### src/rtl/logic_unit_pipe_if.sv
// logic_unit_pipe_if: operand/result bus for the pipelined logic unit.
//   master: operand source + result sink (drives in_*, out_ready, acc_clr)
//   slave : the logic unit (drives in_ready, out_*, acc_q, txn_cnt)
//   in_*      operands, opcode, accumulator controls, valid/ready
//   out_*     result, flags, valid/ready
//   acc_clr   accumulator clear, independent of the handshake
//   acc_q     accumulator value, txn_cnt accepted-transaction counter
interface logic_unit_pipe_if #(
  parameter int WIDTH = 4,
  parameter int CNT_W = 16
);
  logic             in_valid;
  logic             in_ready;
  logic [WIDTH-1:0] in_a;
  logic [WIDTH-1:0] in_b;
  logic [2:0]       in_op;
  logic             in_use_acc;
  logic             in_acc_wr;
  logic             acc_clr;
  logic             out_valid;
  logic             out_ready;
  logic [WIDTH-1:0] out_y;
  logic             out_zero;
  logic             out_parity;
  logic             out_illegal;
  logic [WIDTH-1:0] acc_q;
  logic [CNT_W-1:0] txn_cnt;

  modport master (
    output in_valid, in_a, in_b, in_op, in_use_acc, in_acc_wr, acc_clr, out_ready,
    input  in_ready, out_valid, out_y, out_zero, out_parity, out_illegal, acc_q, txn_cnt
  );

  modport slave (
    input  in_valid, in_a, in_b, in_op, in_use_acc, in_acc_wr, acc_clr, out_ready,
    output in_ready, out_valid, out_y, out_zero, out_parity, out_illegal, acc_q, txn_cnt
  );
endinterface

### src/rtl/logic_unit_pipe.sv
// logic_unit_pipe: elastic, pipelined WIDTH-bit logic unit with accumulator
// operand source, result flags and an accepted-transaction counter.
//   clk    rising-edge clock
//   rst_n  synchronous reset, active-low
//   bus    logic_unit_pipe_if.slave (operands in, result + flags out,
//          accumulator and counter status)
// The result and its flags are formed combinationally at accept and ride
// through STAGES identical register stages; only stage 1 sees new data.

// One pipeline register stage: loads valid + payload whenever it may advance,
// otherwise holds (which keeps the output stable under backpressure).
module logic_unit_pipe_stage #(
  parameter int PW = 7
) (
  input  logic          clk,
  input  logic          rst_n,
  input  logic          adv,
  input  logic          vld_d,
  input  logic [PW-1:0] dat_d,
  output logic          vld_q,
  output logic [PW-1:0] dat_q
);
  always_ff @(posedge clk) begin
    if (!rst_n) begin
      vld_q <= 1'b0;
      dat_q <= '0;
    end else if (adv) begin
      vld_q <= vld_d;
      dat_q <= dat_d;
    end
  end
endmodule

module logic_unit_pipe #(
  parameter int WIDTH  = 4,
  parameter int STAGES = 1,
  parameter int CNT_W  = 16
) (
  input  logic             clk,
  input  logic             rst_n,
  logic_unit_pipe_if.slave bus
);
  typedef struct packed {
    logic [WIDTH-1:0] y;
    logic             zero;
    logic             parity;
    logic             illegal;
  } res_t;

  localparam int PW = $bits(res_t);

  // Index 0 is the input side (offered valid / freshly computed result);
  // index i is the output of register stage i.
  logic [STAGES:0]         vld_pipe;
  logic [STAGES:0][PW-1:0] dat_pipe;
  logic [STAGES:1]         adv;

  logic [WIDTH-1:0] acc_q;
  logic [WIDTH-1:0] opb;
  logic [CNT_W-1:0] txn_cnt;
  logic             accept;
  res_t             res;
  res_t             out_r;

  assign accept = bus.in_valid && adv[1];

  // Result and flags at accept; accumulator is the pre-update value.
  always_comb begin
    opb = bus.in_use_acc ? acc_q : bus.in_b;
    res = '0;
    case (bus.in_op)
      3'b000:  res.y = bus.in_a & opb;
      3'b001:  res.y = ~(bus.in_a & opb);
      3'b010:  res.y = bus.in_a | opb;
      3'b011:  res.y = ~(bus.in_a | opb);
      3'b100:  res.y = bus.in_a ^ opb;
      3'b101:  res.y = ~(bus.in_a ^ opb);
      3'b110:  res.y = ~bus.in_a;
      default: res.illegal = 1'b1;
    endcase
    res.zero   = ~|res.y;
    res.parity = ^res.y;
  end

  assign vld_pipe[0] = bus.in_valid;
  assign dat_pipe[0] = res;

  // adv[i] = !v[i] || adv[i+1] unrolled: a stage may move if the output is
  // being taken or any stage from i to the end holds a bubble.
  for (genvar i = 1; i <= STAGES; i++) begin : g_stg
    assign adv[i] = bus.out_ready | ~(&vld_pipe[STAGES:i]);

    logic_unit_pipe_stage #(.PW(PW)) u_stg (
      .clk   (clk),
      .rst_n (rst_n),
      .adv   (adv[i]),
      .vld_d (vld_pipe[i-1]),
      .dat_d (dat_pipe[i-1]),
      .vld_q (vld_pipe[i]),
      .dat_q (dat_pipe[i])
    );
  end

  // A write at accept makes back-to-back accumulator chains hazard-free;
  // an accepted write takes priority over a simultaneous clear.
  always_ff @(posedge clk) begin
    if (!rst_n) begin
      acc_q   <= '0;
      txn_cnt <= '0;
    end else begin
      if (accept && bus.in_acc_wr) acc_q <= res.y;
      else if (bus.acc_clr)        acc_q <= '0;
      if (accept) txn_cnt <= txn_cnt + 1'b1;
    end
  end

  assign out_r           = dat_pipe[STAGES];
  assign bus.in_ready    = adv[1];
  assign bus.out_valid   = vld_pipe[STAGES];
  assign bus.out_y       = out_r.y;
  assign bus.out_zero    = out_r.zero;
  assign bus.out_parity  = out_r.parity;
  assign bus.out_illegal = out_r.illegal;
  assign bus.acc_q       = acc_q;
  assign bus.txn_cnt     = txn_cnt;
endmodule

### src/flat_wrapper.sv
// flat-port wrapper written by rule: the top's interface ports become plain ports
module logic_unit_pipe_flat 
#(
  parameter int WIDTH  = 4,
  parameter int STAGES = 1,
  parameter int CNT_W  = 16
)
  (clk, rst_n, bus_in_valid, bus_in_a, bus_in_b, bus_in_op, bus_in_use_acc, bus_in_acc_wr, bus_acc_clr, bus_out_ready, bus_in_ready, bus_out_valid, bus_out_y, bus_out_zero, bus_out_parity, bus_out_illegal, bus_acc_q, bus_txn_cnt);
  logic_unit_pipe_if #(.WIDTH(WIDTH), .CNT_W(CNT_W)) bus_i ();
  input  logic clk;
  input  logic rst_n;
  input wire logic [$bits(bus_i.in_valid)-1:0] bus_in_valid;
  input wire logic [$bits(bus_i.in_a)-1:0] bus_in_a;
  input wire logic [$bits(bus_i.in_b)-1:0] bus_in_b;
  input wire logic [$bits(bus_i.in_op)-1:0] bus_in_op;
  input wire logic [$bits(bus_i.in_use_acc)-1:0] bus_in_use_acc;
  input wire logic [$bits(bus_i.in_acc_wr)-1:0] bus_in_acc_wr;
  input wire logic [$bits(bus_i.acc_clr)-1:0] bus_acc_clr;
  input wire logic [$bits(bus_i.out_ready)-1:0] bus_out_ready;
  output wire logic [$bits(bus_i.in_ready)-1:0] bus_in_ready;
  output wire logic [$bits(bus_i.out_valid)-1:0] bus_out_valid;
  output wire logic [$bits(bus_i.out_y)-1:0] bus_out_y;
  output wire logic [$bits(bus_i.out_zero)-1:0] bus_out_zero;
  output wire logic [$bits(bus_i.out_parity)-1:0] bus_out_parity;
  output wire logic [$bits(bus_i.out_illegal)-1:0] bus_out_illegal;
  output wire logic [$bits(bus_i.acc_q)-1:0] bus_acc_q;
  output wire logic [$bits(bus_i.txn_cnt)-1:0] bus_txn_cnt;
  assign bus_i.in_valid = bus_in_valid;
  assign bus_i.in_a = bus_in_a;
  assign bus_i.in_b = bus_in_b;
  assign bus_i.in_op = bus_in_op;
  assign bus_i.in_use_acc = bus_in_use_acc;
  assign bus_i.in_acc_wr = bus_in_acc_wr;
  assign bus_i.acc_clr = bus_acc_clr;
  assign bus_i.out_ready = bus_out_ready;
  assign bus_in_ready = bus_i.in_ready;
  assign bus_out_valid = bus_i.out_valid;
  assign bus_out_y = bus_i.out_y;
  assign bus_out_zero = bus_i.out_zero;
  assign bus_out_parity = bus_i.out_parity;
  assign bus_out_illegal = bus_i.out_illegal;
  assign bus_acc_q = bus_i.acc_q;
  assign bus_txn_cnt = bus_i.txn_cnt;
  logic_unit_pipe #(.WIDTH(WIDTH), .STAGES(STAGES), .CNT_W(CNT_W)) u_core (.clk(clk), .rst_n(rst_n), .bus(bus_i));
endmodule
### config.mk
export PLATFORM = asap7
export DESIGN_NAME = logic_unit_pipe_flat
export DESIGN_NICKNAME = d
export VERILOG_FILES = /design/src/rtl/logic_unit_pipe_if.sv /design/src/rtl/logic_unit_pipe.sv /design/src/flat_wrapper.sv
export SDC_FILE = /design/constraint.sdc
export NUM_CORES = 1
export LEC_CHECK = 0
export BUFFER_PORTS_ARGS = -buffer_cell BUFx2_ASAP7_75t_R
export CAP_MARGIN = 25
export CORE_UTILIZATION = 45
export CORNER = BC
export CTS_BUF_LIST = BUFx2_ASAP7_75t_R BUFx4_ASAP7_75t_R BUFx8_ASAP7_75t_R
export DETAILED_ROUTE_END_ITERATION = 8
export PLACE_DENSITY = 0.73
export SLEW_MARGIN = 0
export SYNTH_ARGS = -nofsm -noshare
export SYNTH_HDL_FRONTEND = slang
export SYNTH_HIERARCHICAL = 1
export SYNTH_MINIMUM_KEEP_SIZE = 0
export SYNTH_SLANG_ARGS = --single-unit
export TNS_END_PERCENT = 5
### constraint.sdc
# times in ps, capacitances in fF
create_clock -name clk -period 423 [get_ports clk]
set_input_delay 42.3 -clock clk [delete_from_list [all_inputs] [get_ports clk]]
set_output_delay 42.3 -clock clk [all_outputs]
set_load 2 [all_outputs]
==> reports/metrics.yaml, run 1 <==
cts:
  clock_sinks: 28
  clockBufferDepth: 2
  cts_tree: "built"
  hold_buffers: 0
  cts.repair.resized: 0
  cts_buffers: 3
  insertion_delay_ps: 39
  postCtsSetupBuffers: 0
  cts_max_level: 1
  cts.clk_slew.worst_paths_ps: 37
  cts_root_buf: "BUFx2"
power_and_ir_drop:
  power_frac_clock: 0.199
  p_int_mw: 0.153
  vdd_ir_drop_max_v: 0.00233
  p_leak_nw: 20.2
  p_sw_mw: 0.0619
  combPwrFrac: 0.292
  fin_total_pwr_mw: 0.215
  p_sw_frac: 0.288
  p_seq_frac: 0.508
  powerDensity_nw_per_um2: 7110
detailed_routing:
  num_vias: 1855
  vias_per_cell: 5.80
  initialDrtViolationCount: 51
  routed_wl_um: 421
  firstDrtPassIters: 2
  wl_per_cell_um: 1.32
  ant_nets: 0
  drc: 0
global_routing:
  grt_use_total: 0.0583
  grt_overflow: 0
  grt_max_degree: 29
  grt_pass1_wl_um: 694
  first_global_vias: 1716
worst_setup_path:
  crit_path_end_kind: "flop"
  startpoint_type: "flop"
  cp_data_arrival_time_ps: 285
  crit_type: "flop to flop"
  critPathMaxFanout: 4
  crit_required_ps: 457
logic_synthesis:
  synth_most_common_cell: "INVx1"
  synth_flop_cell: "DFFHQNx1"
  ys_async_sr_fraction: 0
  synth_area_leaders: "DFFHQNx1 (32%), OA21x2 (8.3%), AND2x2 (7.1%)"
  syn-num-nets: 243
  yosysWarnings: 34
  yosysUniqueCellTypes: 29
  synthCells: 225
  synth_common_cells: "INVx1 (37), DFFHQNx1 (28), AND2x2 (21), OA21x2 (21), AND3x1 (17)"
  netlist_area_um2: 25.7
  yosysTopAreaCellShare: 0.317
  synth_top_area_cell: "DFFHQNx1"
  ys_ff_latch: 28
  synth_area_per_cell_um2: 0.114
  ys_seq_area_frac: 0.317
run_status:
  status: "finished, final reports clean"
sta:
  timing.hold.ws_ps: 29.7
  rsz0062_at_grt: "false"
  finalHoldViolCount: 0
  worstMarginPinSlew_ps: 113
  period_minus_slack_ps: 251
  timing.fmax_mhz: 3980
  setup_viol: 0
  fin_setup_tns_ps: 0
  max_slew_margin: 0.648
  clock_skew_ps: 4.53
  maxSlewViolCount: 0
  period_share: 0.593
finish:
  synthToLayoutAreaGrowth_pct: 17.3
  nets: 285
  post-route-util: 0.552
  drive_above_1_share: 0.474
  num-fill-cells: 340
  diodes: 0
min_path:
  hold_class: "primary input to flop"
die:
  rows: 27
  die_area_um2: 91.5
  die_h_um: 9.56
  ioPinCount: 47
  coreArea_um2: 54.7
  die_x_um: 9.56
  initial_utilization: 0.471
job:
  max_cap_violations: 0
place:
  io_buffers: 46
  hpwl_um: 333
  place_congestion: 0.544
-- sequential cells by signal (all words and copies together), names as in the netlist --
| name | count |
|---|---|
| u_core/bus.txn_cnt | 16 |
| u_core/bus.acc_q | 4 |
| u_core/g_stg.u_stg/vld_q | 1 |
| u_core/g_stg.u_stg/dat_q | 7 |
-- layer usage --
| metal | GRT usage | wire (um) |
|---|---|---|
| M4 | 0.0280 | 41 |
| M7 | 0 | 0 |
| M5 | 0.0202 | 21 |
| M6 | 0 | 0 |
| M2 | 0.125 | 177 |
| M3 | 0.111 | 180 |
-- worst paths after layout --
kind	start	endpoint	slack, ps	depth (start not counted)
min reg2reg	u_core/bus.txn_cnt[10]$_SDFFE_PN0P_	u_core/bus.txn_cnt[10]$_SDFFE_PN0P_	49	2
max	u_core/bus.acc_q[2]$_SDFFE_PN0P_	u_core/g_stg[1].u_stg/dat_q[1]$_SDFFE_PN0P_	172	10
max reg2reg	u_core/bus.acc_q[2]$_SDFFE_PN0P_	u_core/g_stg[1].u_stg/dat_q[1]$_SDFFE_PN0P_	172	10
min	bus_in_valid	u_core/g_stg[1].u_stg/vld_q$_SDFFE_PN0P_	30	3
-- kinds of logic after synthesis --
logic type	synth area share
XOR/XNOR	0.0940
AO/OA/AOI/OAI	0.134
flip-flops	0.317
AND/OR/NAND/NOR	0.351
buffers and inverters	0.0991
adder cells (fa/ha/maj)	0.00510
-- final cells by class --
| cell class | instances | area [um^2] | area share |
|---|---|---|---|
| Timing Repair Buffer | 46 | 3.35 | 0.111 |
| Multi-Input combinational cell | 148 | 15.0 | 0.498 |
| Clock inverter | 1 | 0.0729 | 0.00241 |
| Sequential cell | 28 | 8.16 | 0.270 |
| Inverter | 40 | 1.79 | 0.0594 |
| Clock buffer | 3 | 0.219 | 0.00724 |
| Tap cell | 54 | 1.57 | 0.0521 |
-- layout by cell type (no fill, tap or decap) --
master | netlist | final
BUFx2 | 6 | 49
INVx1 | 37 | 37
DFFHQNx1 | 28 | 28
AND2x2 | 21 | 21
OA21x2 | 21 | 21
AND3x1 | 17 | 17
NOR2x1 | 15 | 15
NAND2x1 | 14 | 14
XNOR2x2 | 10 | 10
OR3x1 | 10 | 10
AO21x1 | 8 | 8
OR2x2 | 6 | 6
OR4x1 | 5 | 5
XOR2x2 | 4 | 4
INVx2 | 3 | 3
AND2x4 | 3 | 3
OR3x4 | 2 | 2
OAI21x1 | 2 | 2
OR4x2 | 2 | 2
INVx3 | 0 | 1
AO32x1 | 1 | 1
MAJx2 | 1 | 1
AO221x1 | 1 | 1
XNOR2x1 | 1 | 1
AO21x2 | 1 | 1
OR5x1 | 1 | 1
AND3x2 | 1 | 1
OR2x4 | 1 | 1
-- worst max-delay path, cell delays in order (launching register included) --
cell,delay [ps]
DFFHQNx1,48
INVx2,8
AND2x2,14
AO21x1,20
XNOR2x2,27
AO32x1,22
AO221x1,30
XOR2x2,29
XNOR2x1,15
AND2x2,15
OA21x2,15
-- metrics by stage --
| stage | cell area, um^2 | worst slack (ps) | std cells |
|---|---|---|---|
| after CTS | 30.2 | 172 | 320 |
| after global placement | 29.9 | 160 | 316 |
| after floorplan | 25.7 | 172 | 225 |
| final | 30.2 | 172 | 320 |
| after global routing | 30.2 | 165 | 320 |
| after detailed placement | 29.9 | 158 | 316 |
-- power groups by stage --
| stage | clock network, mW | registers, mW | logic, mW |
|---|---|---|---|
| floorplan | 0 | 0.113 | 0.0532 |
| detailed placement | 0 | 0.113 | 0.0632 |
| finish | 0.0428 | 0.109 | 0.0627 |
| global placement | 0 | 0.113 | 0.0629 |
| global route | 0.0463 | 0.110 | 0.0655 |
| CTS | 0.0437 | 0.109 | 0.0633 |
No activity file was read; power rests on OpenSTA's default activity.
==> inputs of run 2 (changes only) <==
==> constraint.sdc (replaced) <==
# times in ps, capacitances in fF
create_clock -name clk -period 242 [get_ports clk]
set_input_delay 24.2 -clock clk [delete_from_list [all_inputs] [get_ports clk]]
set_output_delay 24.2 -clock clk [all_outputs]
set_load 2 [all_outputs]
==> run 2 against run 1 <==
  * Via count decreased by 1.1%
  * Design area increased by 2.4%
  * Clock power increased by 79%
  * Highest routed layer unchanged
  * Largest power group unchanged
  * First-iteration DRC count increased by 25%
  * Utilization increased by 1.3 points
  * Clock skew decreased by 3.1 ps
  * Global-route usage increased by 0.23 points
  * Cell count increased by 2.5%
  * Worst setup slack got worse by 170 ps
  * Die area unchanged
  * Sequential power increased by 74%
==> reports/metrics.yaml, run 2 (synthesized netlist as in run 1, its figures left out) <==
detailed_routing:
  firstDrtPassIters: 3  # was 2
  wl_per_cell_um: 1.33  # was 1.32 um
  routed_wl_um: 436  # was 421 um
  vias_per_cell: 5.59  # was 5.80
  initialDrtViolationCount: 64  # was 51
  num_vias: 1835  # was 1,855
  ant_nets: 0  # unchanged
  drc: 0  # unchanged
power_and_ir_drop:
  p_leak_nw: 21.0  # was 20.2 nW
  vdd_ir_drop_max_v: 0.00365  # was 0.00233 V
  powerDensity_nw_per_um2: 12400  # was 7110 nW/um^2
  fin_total_pwr_mw: 0.383  # was 0.215 mW
sta:
  max_slew_margin: 0.756  # was 0.648
  rsz0062_at_grt: "false"  # unchanged
  timing.hold.ws_ps: 12.7  # was 29.7 ps
  timing.fmax_mhz: 4230  # was 3980 MHz
  clock_skew_ps: 1.38  # was 4.53 ps
  fin_ws_ps: 5.37  # was 172 ps
  period_share: 0.978  # was 0.593
  worstMarginPinSlew_ps: 78.1  # was 113 ps
  maxSlewViolCount: 0  # unchanged
  finalHoldViolCount: 0  # unchanged
  period_minus_slack_ps: 237  # was 251 ps
  fin_setup_tns_ps: 0  # unchanged
  setup_viol: 0  # unchanged
worst_setup_path:
  startpoint_type: "flop"  # unchanged
  critPathMaxFanout: 4  # unchanged
  crit_type: "flop to flop"  # unchanged
  crit_required_ps: 275  # was 457 ps
  cp_data_arrival_time_ps: 270  # was 285 ps
  crit_path_end_kind: "flop"  # unchanged
global_routing:
  grtUsagem3: 0.117  # was 0.111
  grt_use_total: 0.0606  # was 0.0583
  grt_pass1_wl_um: 725  # was 694 um
  first_global_vias: 1792  # was 1,716
  m4_usage: 0.0234  # was 0.0280
  grt_overflow: 0  # unchanged
  grt_busiest_layer: "M2"  # unchanged
  grt_max_degree: 29  # unchanged
  gr-usage-m2: 0.133  # was 0.125
finish:
  num-fill-cells: 332  # was 340
  final_cell_mix: "BUFx2 (49), INVx1 (37), DFFHQNx1 (28)"  # unchanged
  synthToLayoutAreaGrowth_pct: 20.1  # was 17.3%
  largest_registers: "u_core/bus.txn_cnt x16, u_core/g_stg.u_stg/dat_q x7, u_core/bus.acc_q x4"  # unchanged
  final_cells: 328  # was 320
  post-route-util: 0.565  # was 0.552
  top_register: "u_core/bus.txn_cnt"  # unchanged
  layout_commonest_cell: "BUFx2"  # unchanged
  nets: 293  # was 285
  postLayoutCellArea_um2: 30.9  # was 30.2 um^2
  drive_above_1_share: 0.493  # was 0.474
  largest_reg_flops: 16  # unchanged
  diodes: 0  # unchanged
place:
  dp_slack_ps: 3.93  # was 158 ps
  hpwl_um: 344  # was 333 um
  io_buffers: 46  # unchanged
  place_congestion: 0.553  # was 0.544
  place_area_um2: 30.6  # was 29.9 um^2
  place_inst: 324  # was 316
cts:
  clock_sinks: 28  # unchanged
  cts.clk_slew.worst_paths_ps: 35  # was 37 ps
  clockBufferDepth: 2  # unchanged
  cts_buffers: 3  # unchanged
  cts.repair.resized: 0  # unchanged
  cts_tree: "built"  # unchanged
  cts_root_buf: "BUFx2"  # unchanged
  insertion_delay_ps: 38  # was 39 ps
  cts_max_level: 1  # unchanged
job:
  max_cap_violations: 0  # unchanged
die:
  coreArea_um2: 54.7  # unchanged
  die_area_um2: 91.5  # unchanged
  die_h_um: 9.56  # unchanged
  die_x_um: 9.56  # unchanged
  initial_utilization: 0.471  # unchanged
  ioPinCount: 47  # unchanged
  rows: 27  # unchanged
run_status:
  status: "finished, final reports clean"  # unchanged
min_path:
  hold_class: "primary input to flop"  # unchanged
-- run 2: cell count changes in the layout (fill, tap and decap cells not counted) --
cell    previous run  this run
BUFx3              0         8
AO21x1             8         7
AO21x2             1         2
-- run 2: worst max-delay path, stage by stage, from the launching register on --
cell	delay [ps]
DFFHQNx1	46
INVx2	8
AND2x2	15
AO21x2	16
XNOR2x2	27
AO32x1	19
AO221x1	28
XOR2x2	28
XNOR2x1	15
AND2x2	15
OA21x2	14
-- run 2: area by class of cell --
class / instances / area, um^2 / area share
tap: 54 / 1.57 / 0.0509
inverter: 40 / 1.79 / 0.0580
multi-input combinational: 148 / 15.0 / 0.487
clock buffer: 3 / 0.219 / 0.00707
sequential: 28 / 8.16 / 0.264
clock inverter: 1 / 0.0729 / 0.00236
timing repair buffer: 54 / 4.05 / 0.131
-- run 2: path summary, 6_finish.rpt --
kind	to	cells past startpoint	slack [ps]	startpoint
min	u_core/g_stg[1].u_stg/vld_q$_SDFFE_PN0P_	3	13	bus_in_valid
max reg2reg	u_core/g_stg[1].u_stg/dat_q[1]$_SDFFE_PN0P_	10	5	u_core/bus.acc_q[2]$_SDFFE_PN0P_
max	u_core/g_stg[1].u_stg/dat_q[1]$_SDFFE_PN0P_	10	5	u_core/bus.acc_q[2]$_SDFFE_PN0P_
min reg2reg	u_core/bus.txn_cnt[10]$_SDFFE_PN0P_	2	49	u_core/bus.txn_cnt[10]$_SDFFE_PN0P_
-- run 2: power breakdown --
group / total [mW] / switching [mW] / internal [mW]
Sequential: 0.190 / 0.00508 / 0.185
Clock: 0.0764 / 0.0567 / 0.0197
Combinational: 0.117 / 0.0497 / 0.0672
-- run 2: what timing repair did --
item | 4_1_cts | 5_1_grt
hold buffers | 0 | 0
setup buffers | 0 | 0
setup endpoints to repair | 0 | 1
-- run 2: layer usage --
metal | part of all wire | vias to the layer above | routed length [um]
M3 | 0.45 | 83 | 195
M1 | - | 807 | -
M7 | 0 | - | 0
M2 | 0.42 | 920 | 185
M5 | 0.041 | 0 | 18
M4 | 0.083 | 25 | 36
M6 | 0 | 0 | 0
==> inputs of run 3 (changes only) <==
--- a/config.mk
+++ b/config.mk
@@ -7,15 +7,15 @@
 export LEC_CHECK = 0
 export BUFFER_PORTS_ARGS = -buffer_cell BUFx2_ASAP7_75t_R
 export CAP_MARGIN = 25
-export CORE_UTILIZATION = 45
+export CELL_PAD_IN_SITES_DETAIL_PLACEMENT = 2
+export CELL_PAD_IN_SITES_GLOBAL_PLACEMENT = 2
+export CORE_UTILIZATION = 35
 export CORNER = BC
 export CTS_BUF_LIST = BUFx2_ASAP7_75t_R BUFx4_ASAP7_75t_R BUFx8_ASAP7_75t_R
 export DETAILED_ROUTE_END_ITERATION = 8
-export PLACE_DENSITY = 0.73
+export PLACE_DENSITY = 0.87
 export SLEW_MARGIN = 0
 export SYNTH_ARGS = -nofsm -noshare
 export SYNTH_HDL_FRONTEND = slang
-export SYNTH_HIERARCHICAL = 1
-export SYNTH_MINIMUM_KEEP_SIZE = 0
 export SYNTH_SLANG_ARGS = --single-unit
 export TNS_END_PERCENT = 5
==> run 3 against run 2 <==
  * The run now ends with negative setup slack unresolved
  * Via count grew 12%
  * Register-to-register slack lost 15 ps
  * Synthesized area grew 2.0%
  * Wire length grew 29%
  * Sequential share of layout area shrank 1.2 points
  * Critical path type unchanged
  * Largest cell class unchanged
==> reports/metrics.yaml, run 3 <==
place:
  place_congestion: 0.507  # was 0.553
  hpwl_um: 461  # was 344 um
  io_buffers: 46  # unchanged
  place_area_um2: 31.8  # was 30.6 um^2
  dp_slack_ps: -19.8  # was 3.93 ps
power_and_ir_drop:
  p_leak_nw: 21.5  # was 21.0 nW
  powerDensity_nw_per_um2: 11700  # was 12,400 nW/um^2
  vdd_ir_drop_max_v: 0.00256  # was 0.00365 V
finish:
  largest_reg_flops: 16  # unchanged
  top_register: "u_core.bus.txn_cnt"  # was u_core/bus.txn_cnt
  postLayoutCellArea_um2: 32.4  # was 30.9 um^2
  diodes: 0  # unchanged
  largest_registers: "u_core.bus.txn_cnt x16, u_core.g_stg.u_stg.dat_q x7, u_core.bus.acc_q x4"  # was u_core/bus.txn_cnt x16, u_core/g_stg.u_stg/dat_q x7, u_core/bus.acc_q x4
  final_cell_mix: "BUFx2 (49), INVx1 (37), DFFHQNx1 (28)"  # unchanged
  synthToLayoutAreaGrowth_pct: 23.4  # was 20.1%
  layout_commonest_cell: "BUFx2"  # unchanged
  nets: 299  # was 293
  drive_above_1_share: 0.421  # was 0.493
sta:
  maxSlewViolCount: 0  # unchanged
  setup_viol: 5  # was 0
  finalHoldViolCount: 0  # unchanged
  rsz0062_at_grt: "true"  # was false
  worstMarginPinSlew_ps: 64.7  # was 78.1 ps
  clock_skew_ps: 4.79  # was 1.38 ps
  fin_ws_ps: -9.74  # was 5.37 ps
  period_share: 1.04  # was 0.978
  timing.hold.ws_ps: 3.40  # was 12.7 ps
  max_slew_margin: 0.798  # was 0.756
  period_minus_slack_ps: 252  # was 237 ps
  timing.fmax_mhz: 3970  # was 4230 MHz
logic_synthesis:
  syn-num-nets: 243  # unchanged
  netlist_area_um2: 26.3  # was 25.7 um^2
  yosysTopAreaCellShare: 0.311  # was 0.317
  yosysWarnings: 1  # was 34
  synth_area_per_cell_um2: 0.117  # was 0.114 um^2
  ys_async_sr_fraction: 0  # unchanged
  ys_seq_area_frac: 0.311  # was 0.317
  synth_top_area_cell: "DFFHQNx1"  # unchanged
  ys_ff_latch: 28  # unchanged
  synth_area_leaders: "DFFHQNx1 (31%), NAND2x1 (9.0%), AND2x2 (7.7%)"  # was DFFHQNx1 (32%), OA21x2 (8.3%), AND2x2 (7.1%)
  synth_common_cells: "INVx1 (37), DFFHQNx1 (28), NAND2x1 (27)"  # was INVx1 (37), DFFHQNx1 (28), AND2x2 (21), OA21x2 (21), AND3x1 (17)
  synth_flop_cell: "DFFHQNx1"  # unchanged
  yosysUniqueCellTypes: 33  # was 29
  synthCells: 225  # unchanged
  synth_most_common_cell: "INVx1"  # unchanged
worst_setup_path:
  startpoint_type: "flop"  # unchanged
  reg2reg_depth: 8  # was 10
  timing.rr.start: "u_core.g_stg[1].u_stg.vld_q$_SDFFE_PN0P_"  # was u_core/bus.acc_q[2]$_SDFFE_PN0P_
  cp_data_arrival_time_ps: 282  # was 270 ps
  crit_type: "flop to flop"  # unchanged
  crit_required_ps: 272  # was 275 ps
  r2r_end: "u_core.bus.txn_cnt[15]$_SDFFE_PN0P_"  # was u_core/g_stg[1].u_stg/dat_q[1]$_SDFFE_PN0P_
  rrSetupSlack_ps: -10  # was 5 ps
  critPathMaxFanout: 4  # unchanged
  crit_path_end_kind: "flop"  # unchanged
cts:
  clockBufferDepth: 2  # unchanged
  clock_sinks: 28  # unchanged
  insertion_delay_ps: 39  # was 38 ps
  cts.clk_slew.worst_paths_ps: 36  # was 35 ps
  cts_buffers: 3  # unchanged
  cts_max_level: 1  # unchanged
  cts_root_buf: "BUFx2"  # unchanged
  hold_buffers: 0  # unchanged
  cts_tree: "built"  # unchanged
global_routing:
  grt_use_total: 0.0617  # was 0.0606
  grt_max_degree: 26  # was 29
  first_global_vias: 2134  # was 1,792
  grt_overflow: 0  # unchanged
  grt_pass1_wl_um: 925  # was 725 um
die:
  die_x_um: 10.7  # was 9.56 um
  die_h_um: 10.7  # was 9.56 um
  rows: 31  # was 27
  die_area_um2: 114  # was 91.5 um^2
  ioPinCount: 47  # unchanged
  initial_utilization: 0.366  # was 0.471
  coreArea_um2: 71.9  # was 54.7 um^2
detailed_routing:
  wl_per_cell_um: 1.64  # was 1.33 um
  wl_m4_um: 37  # was 36 um
  routed_wl_um: 561  # was 436 um
  ant_nets: 0  # unchanged
  drc: 0  # unchanged
  vias_per_cell: 6.01  # was 5.59
  wl_m2_um: 224  # was 185 um
  initialDrtViolationCount: 27  # was 64
  m3_length_um: 277  # was 195 um
  num_vias: 2054  # was 1,835
  firstDrtPassIters: 2  # was 3
run_status:
  status: "complete, but fails checks"  # was finished, final reports clean
  violations: "negative setup slack"
job:
  max_cap_violations: 0  # unchanged
min_path:
  hold_class: "primary input to flop"  # unchanged
  hp-start: "bus_acc_clr"  # was bus_in_valid
  whs_endpoint: "u_core.bus.acc_q[3]$_SDFFE_PN0P_"  # was u_core/g_stg[1].u_stg/vld_q$_SDFFE_PN0P_
  whs_path_depth: 3  # unchanged
-- run 3: changes by cell type after synthesis, sizes merged, moves of 5 or more --
cell and delta:
OA21 -16, AOI21 +5, XNOR2 -5, OAI21 +5
NAND2 +13, NOR2 -12
-- run 3: timing repair --
| item | 4_1_cts | 5_1_grt |
|---|---|---|
| gates cloned | 0 | 0 |
| gates resized for setup | 0 | 0 |
| pin swaps | 4 | 0 |
| setup buffers | 3 | 0 |
| setup endpoints to repair | 4 | 5 |
-- run 3: worst max path at each step --
stage	slack, ps	endpoint	startpoint
detailed placement	-20	u_core.bus.txn_cnt[15]$_SDFFE_PN0P_	u_core.g_stg[1].u_stg.vld_q$_SDFFE_PN0P_
global placement	-18	u_core.bus.txn_cnt[15]$_SDFFE_PN0P_	u_core.g_stg[1].u_stg.vld_q$_SDFFE_PN0P_
finish	-10	u_core.bus.txn_cnt[15]$_SDFFE_PN0P_	u_core.g_stg[1].u_stg.vld_q$_SDFFE_PN0P_
floorplan	-31	u_core.bus.txn_cnt[15]$_SDFFE_PN0P_	u_core.g_stg[1].u_stg.vld_q$_SDFFE_PN0P_
CTS	-10	u_core.bus.txn_cnt[15]$_SDFFE_PN0P_	u_core.g_stg[1].u_stg.vld_q$_SDFFE_PN0P_
global route	-18	u_core.bus.txn_cnt[15]$_SDFFE_PN0P_	u_core.g_stg[1].u_stg.vld_q$_SDFFE_PN0P_
-- run 3: cell families (layout without fill, tap and decap cells) --
family,after synthesis,in the layout,share of synthesized area
compound gates,41,41,0.183
simple gates,102,102,0.373
buf+inv,47,102,0.0893
flops,28,28,0.311
xor+xnor,7,7,0.0433
-- run 3: critical path, cell delays in order, from the launching register on --
cell,delay (ps)
DFFHQNx1,46
OAI21x1,10
OR4x2,31
OR2x6,20
OR4x2,28
OR4x2,35
OR5x1,40
OAI21x1,12
AND3x2,21
-- run 3: metrics by stage --
step | instances | total power [mW] | util | TNS (ps)
4_1_cts | 342 | 0.381 | 0.451 | -25.2
3_5_place_dp | 335 | 0.297 | 0.442 | -56.3
3_3_place_gp | 335 | 0.296 | 0.442 | -47.5
2_1_floorplan | 225 | 0.271 | - | -117
6_report | 342 | 0.379 | 0.451 | -26.1
5_1_grt | 342 | 0.389 | 0.451 | -61.1
-- run 3: power by group --
group / leakage [nW] / internal, mW / switching (mW) / total [mW]
sequential: 4.58 / 0.183 / 0.00311 / 0.186
clock: 0.283 / 0.0358 / 0.0523 / 0.0881
combinational: 16.7 / 0.0512 / 0.0537 / 0.105
-- run 3: cell type report --
| class | count | area [um^2] |
|---|---|---|
| fill | 513 | 39.5 |
| multi-input combinational | 150 | 15.8 |
| sequential | 28 | 8.16 |
| timing repair buffer | 61 | 4.67 |
| tap | 62 | 1.81 |
| inverter | 37 | 1.62 |
| clock buffer | 4 | 0.394 |
-- run 3: layer usage --
metal,global-route usage,part of all wire,up-vias
M7,0,0,-
M6,0,0,0
M5,0.0191,0.037,0
M4,0.0209,0.066,23
M3,0.133,0.49,75
M2,0.125,0.40,1101
M1,-,-,855
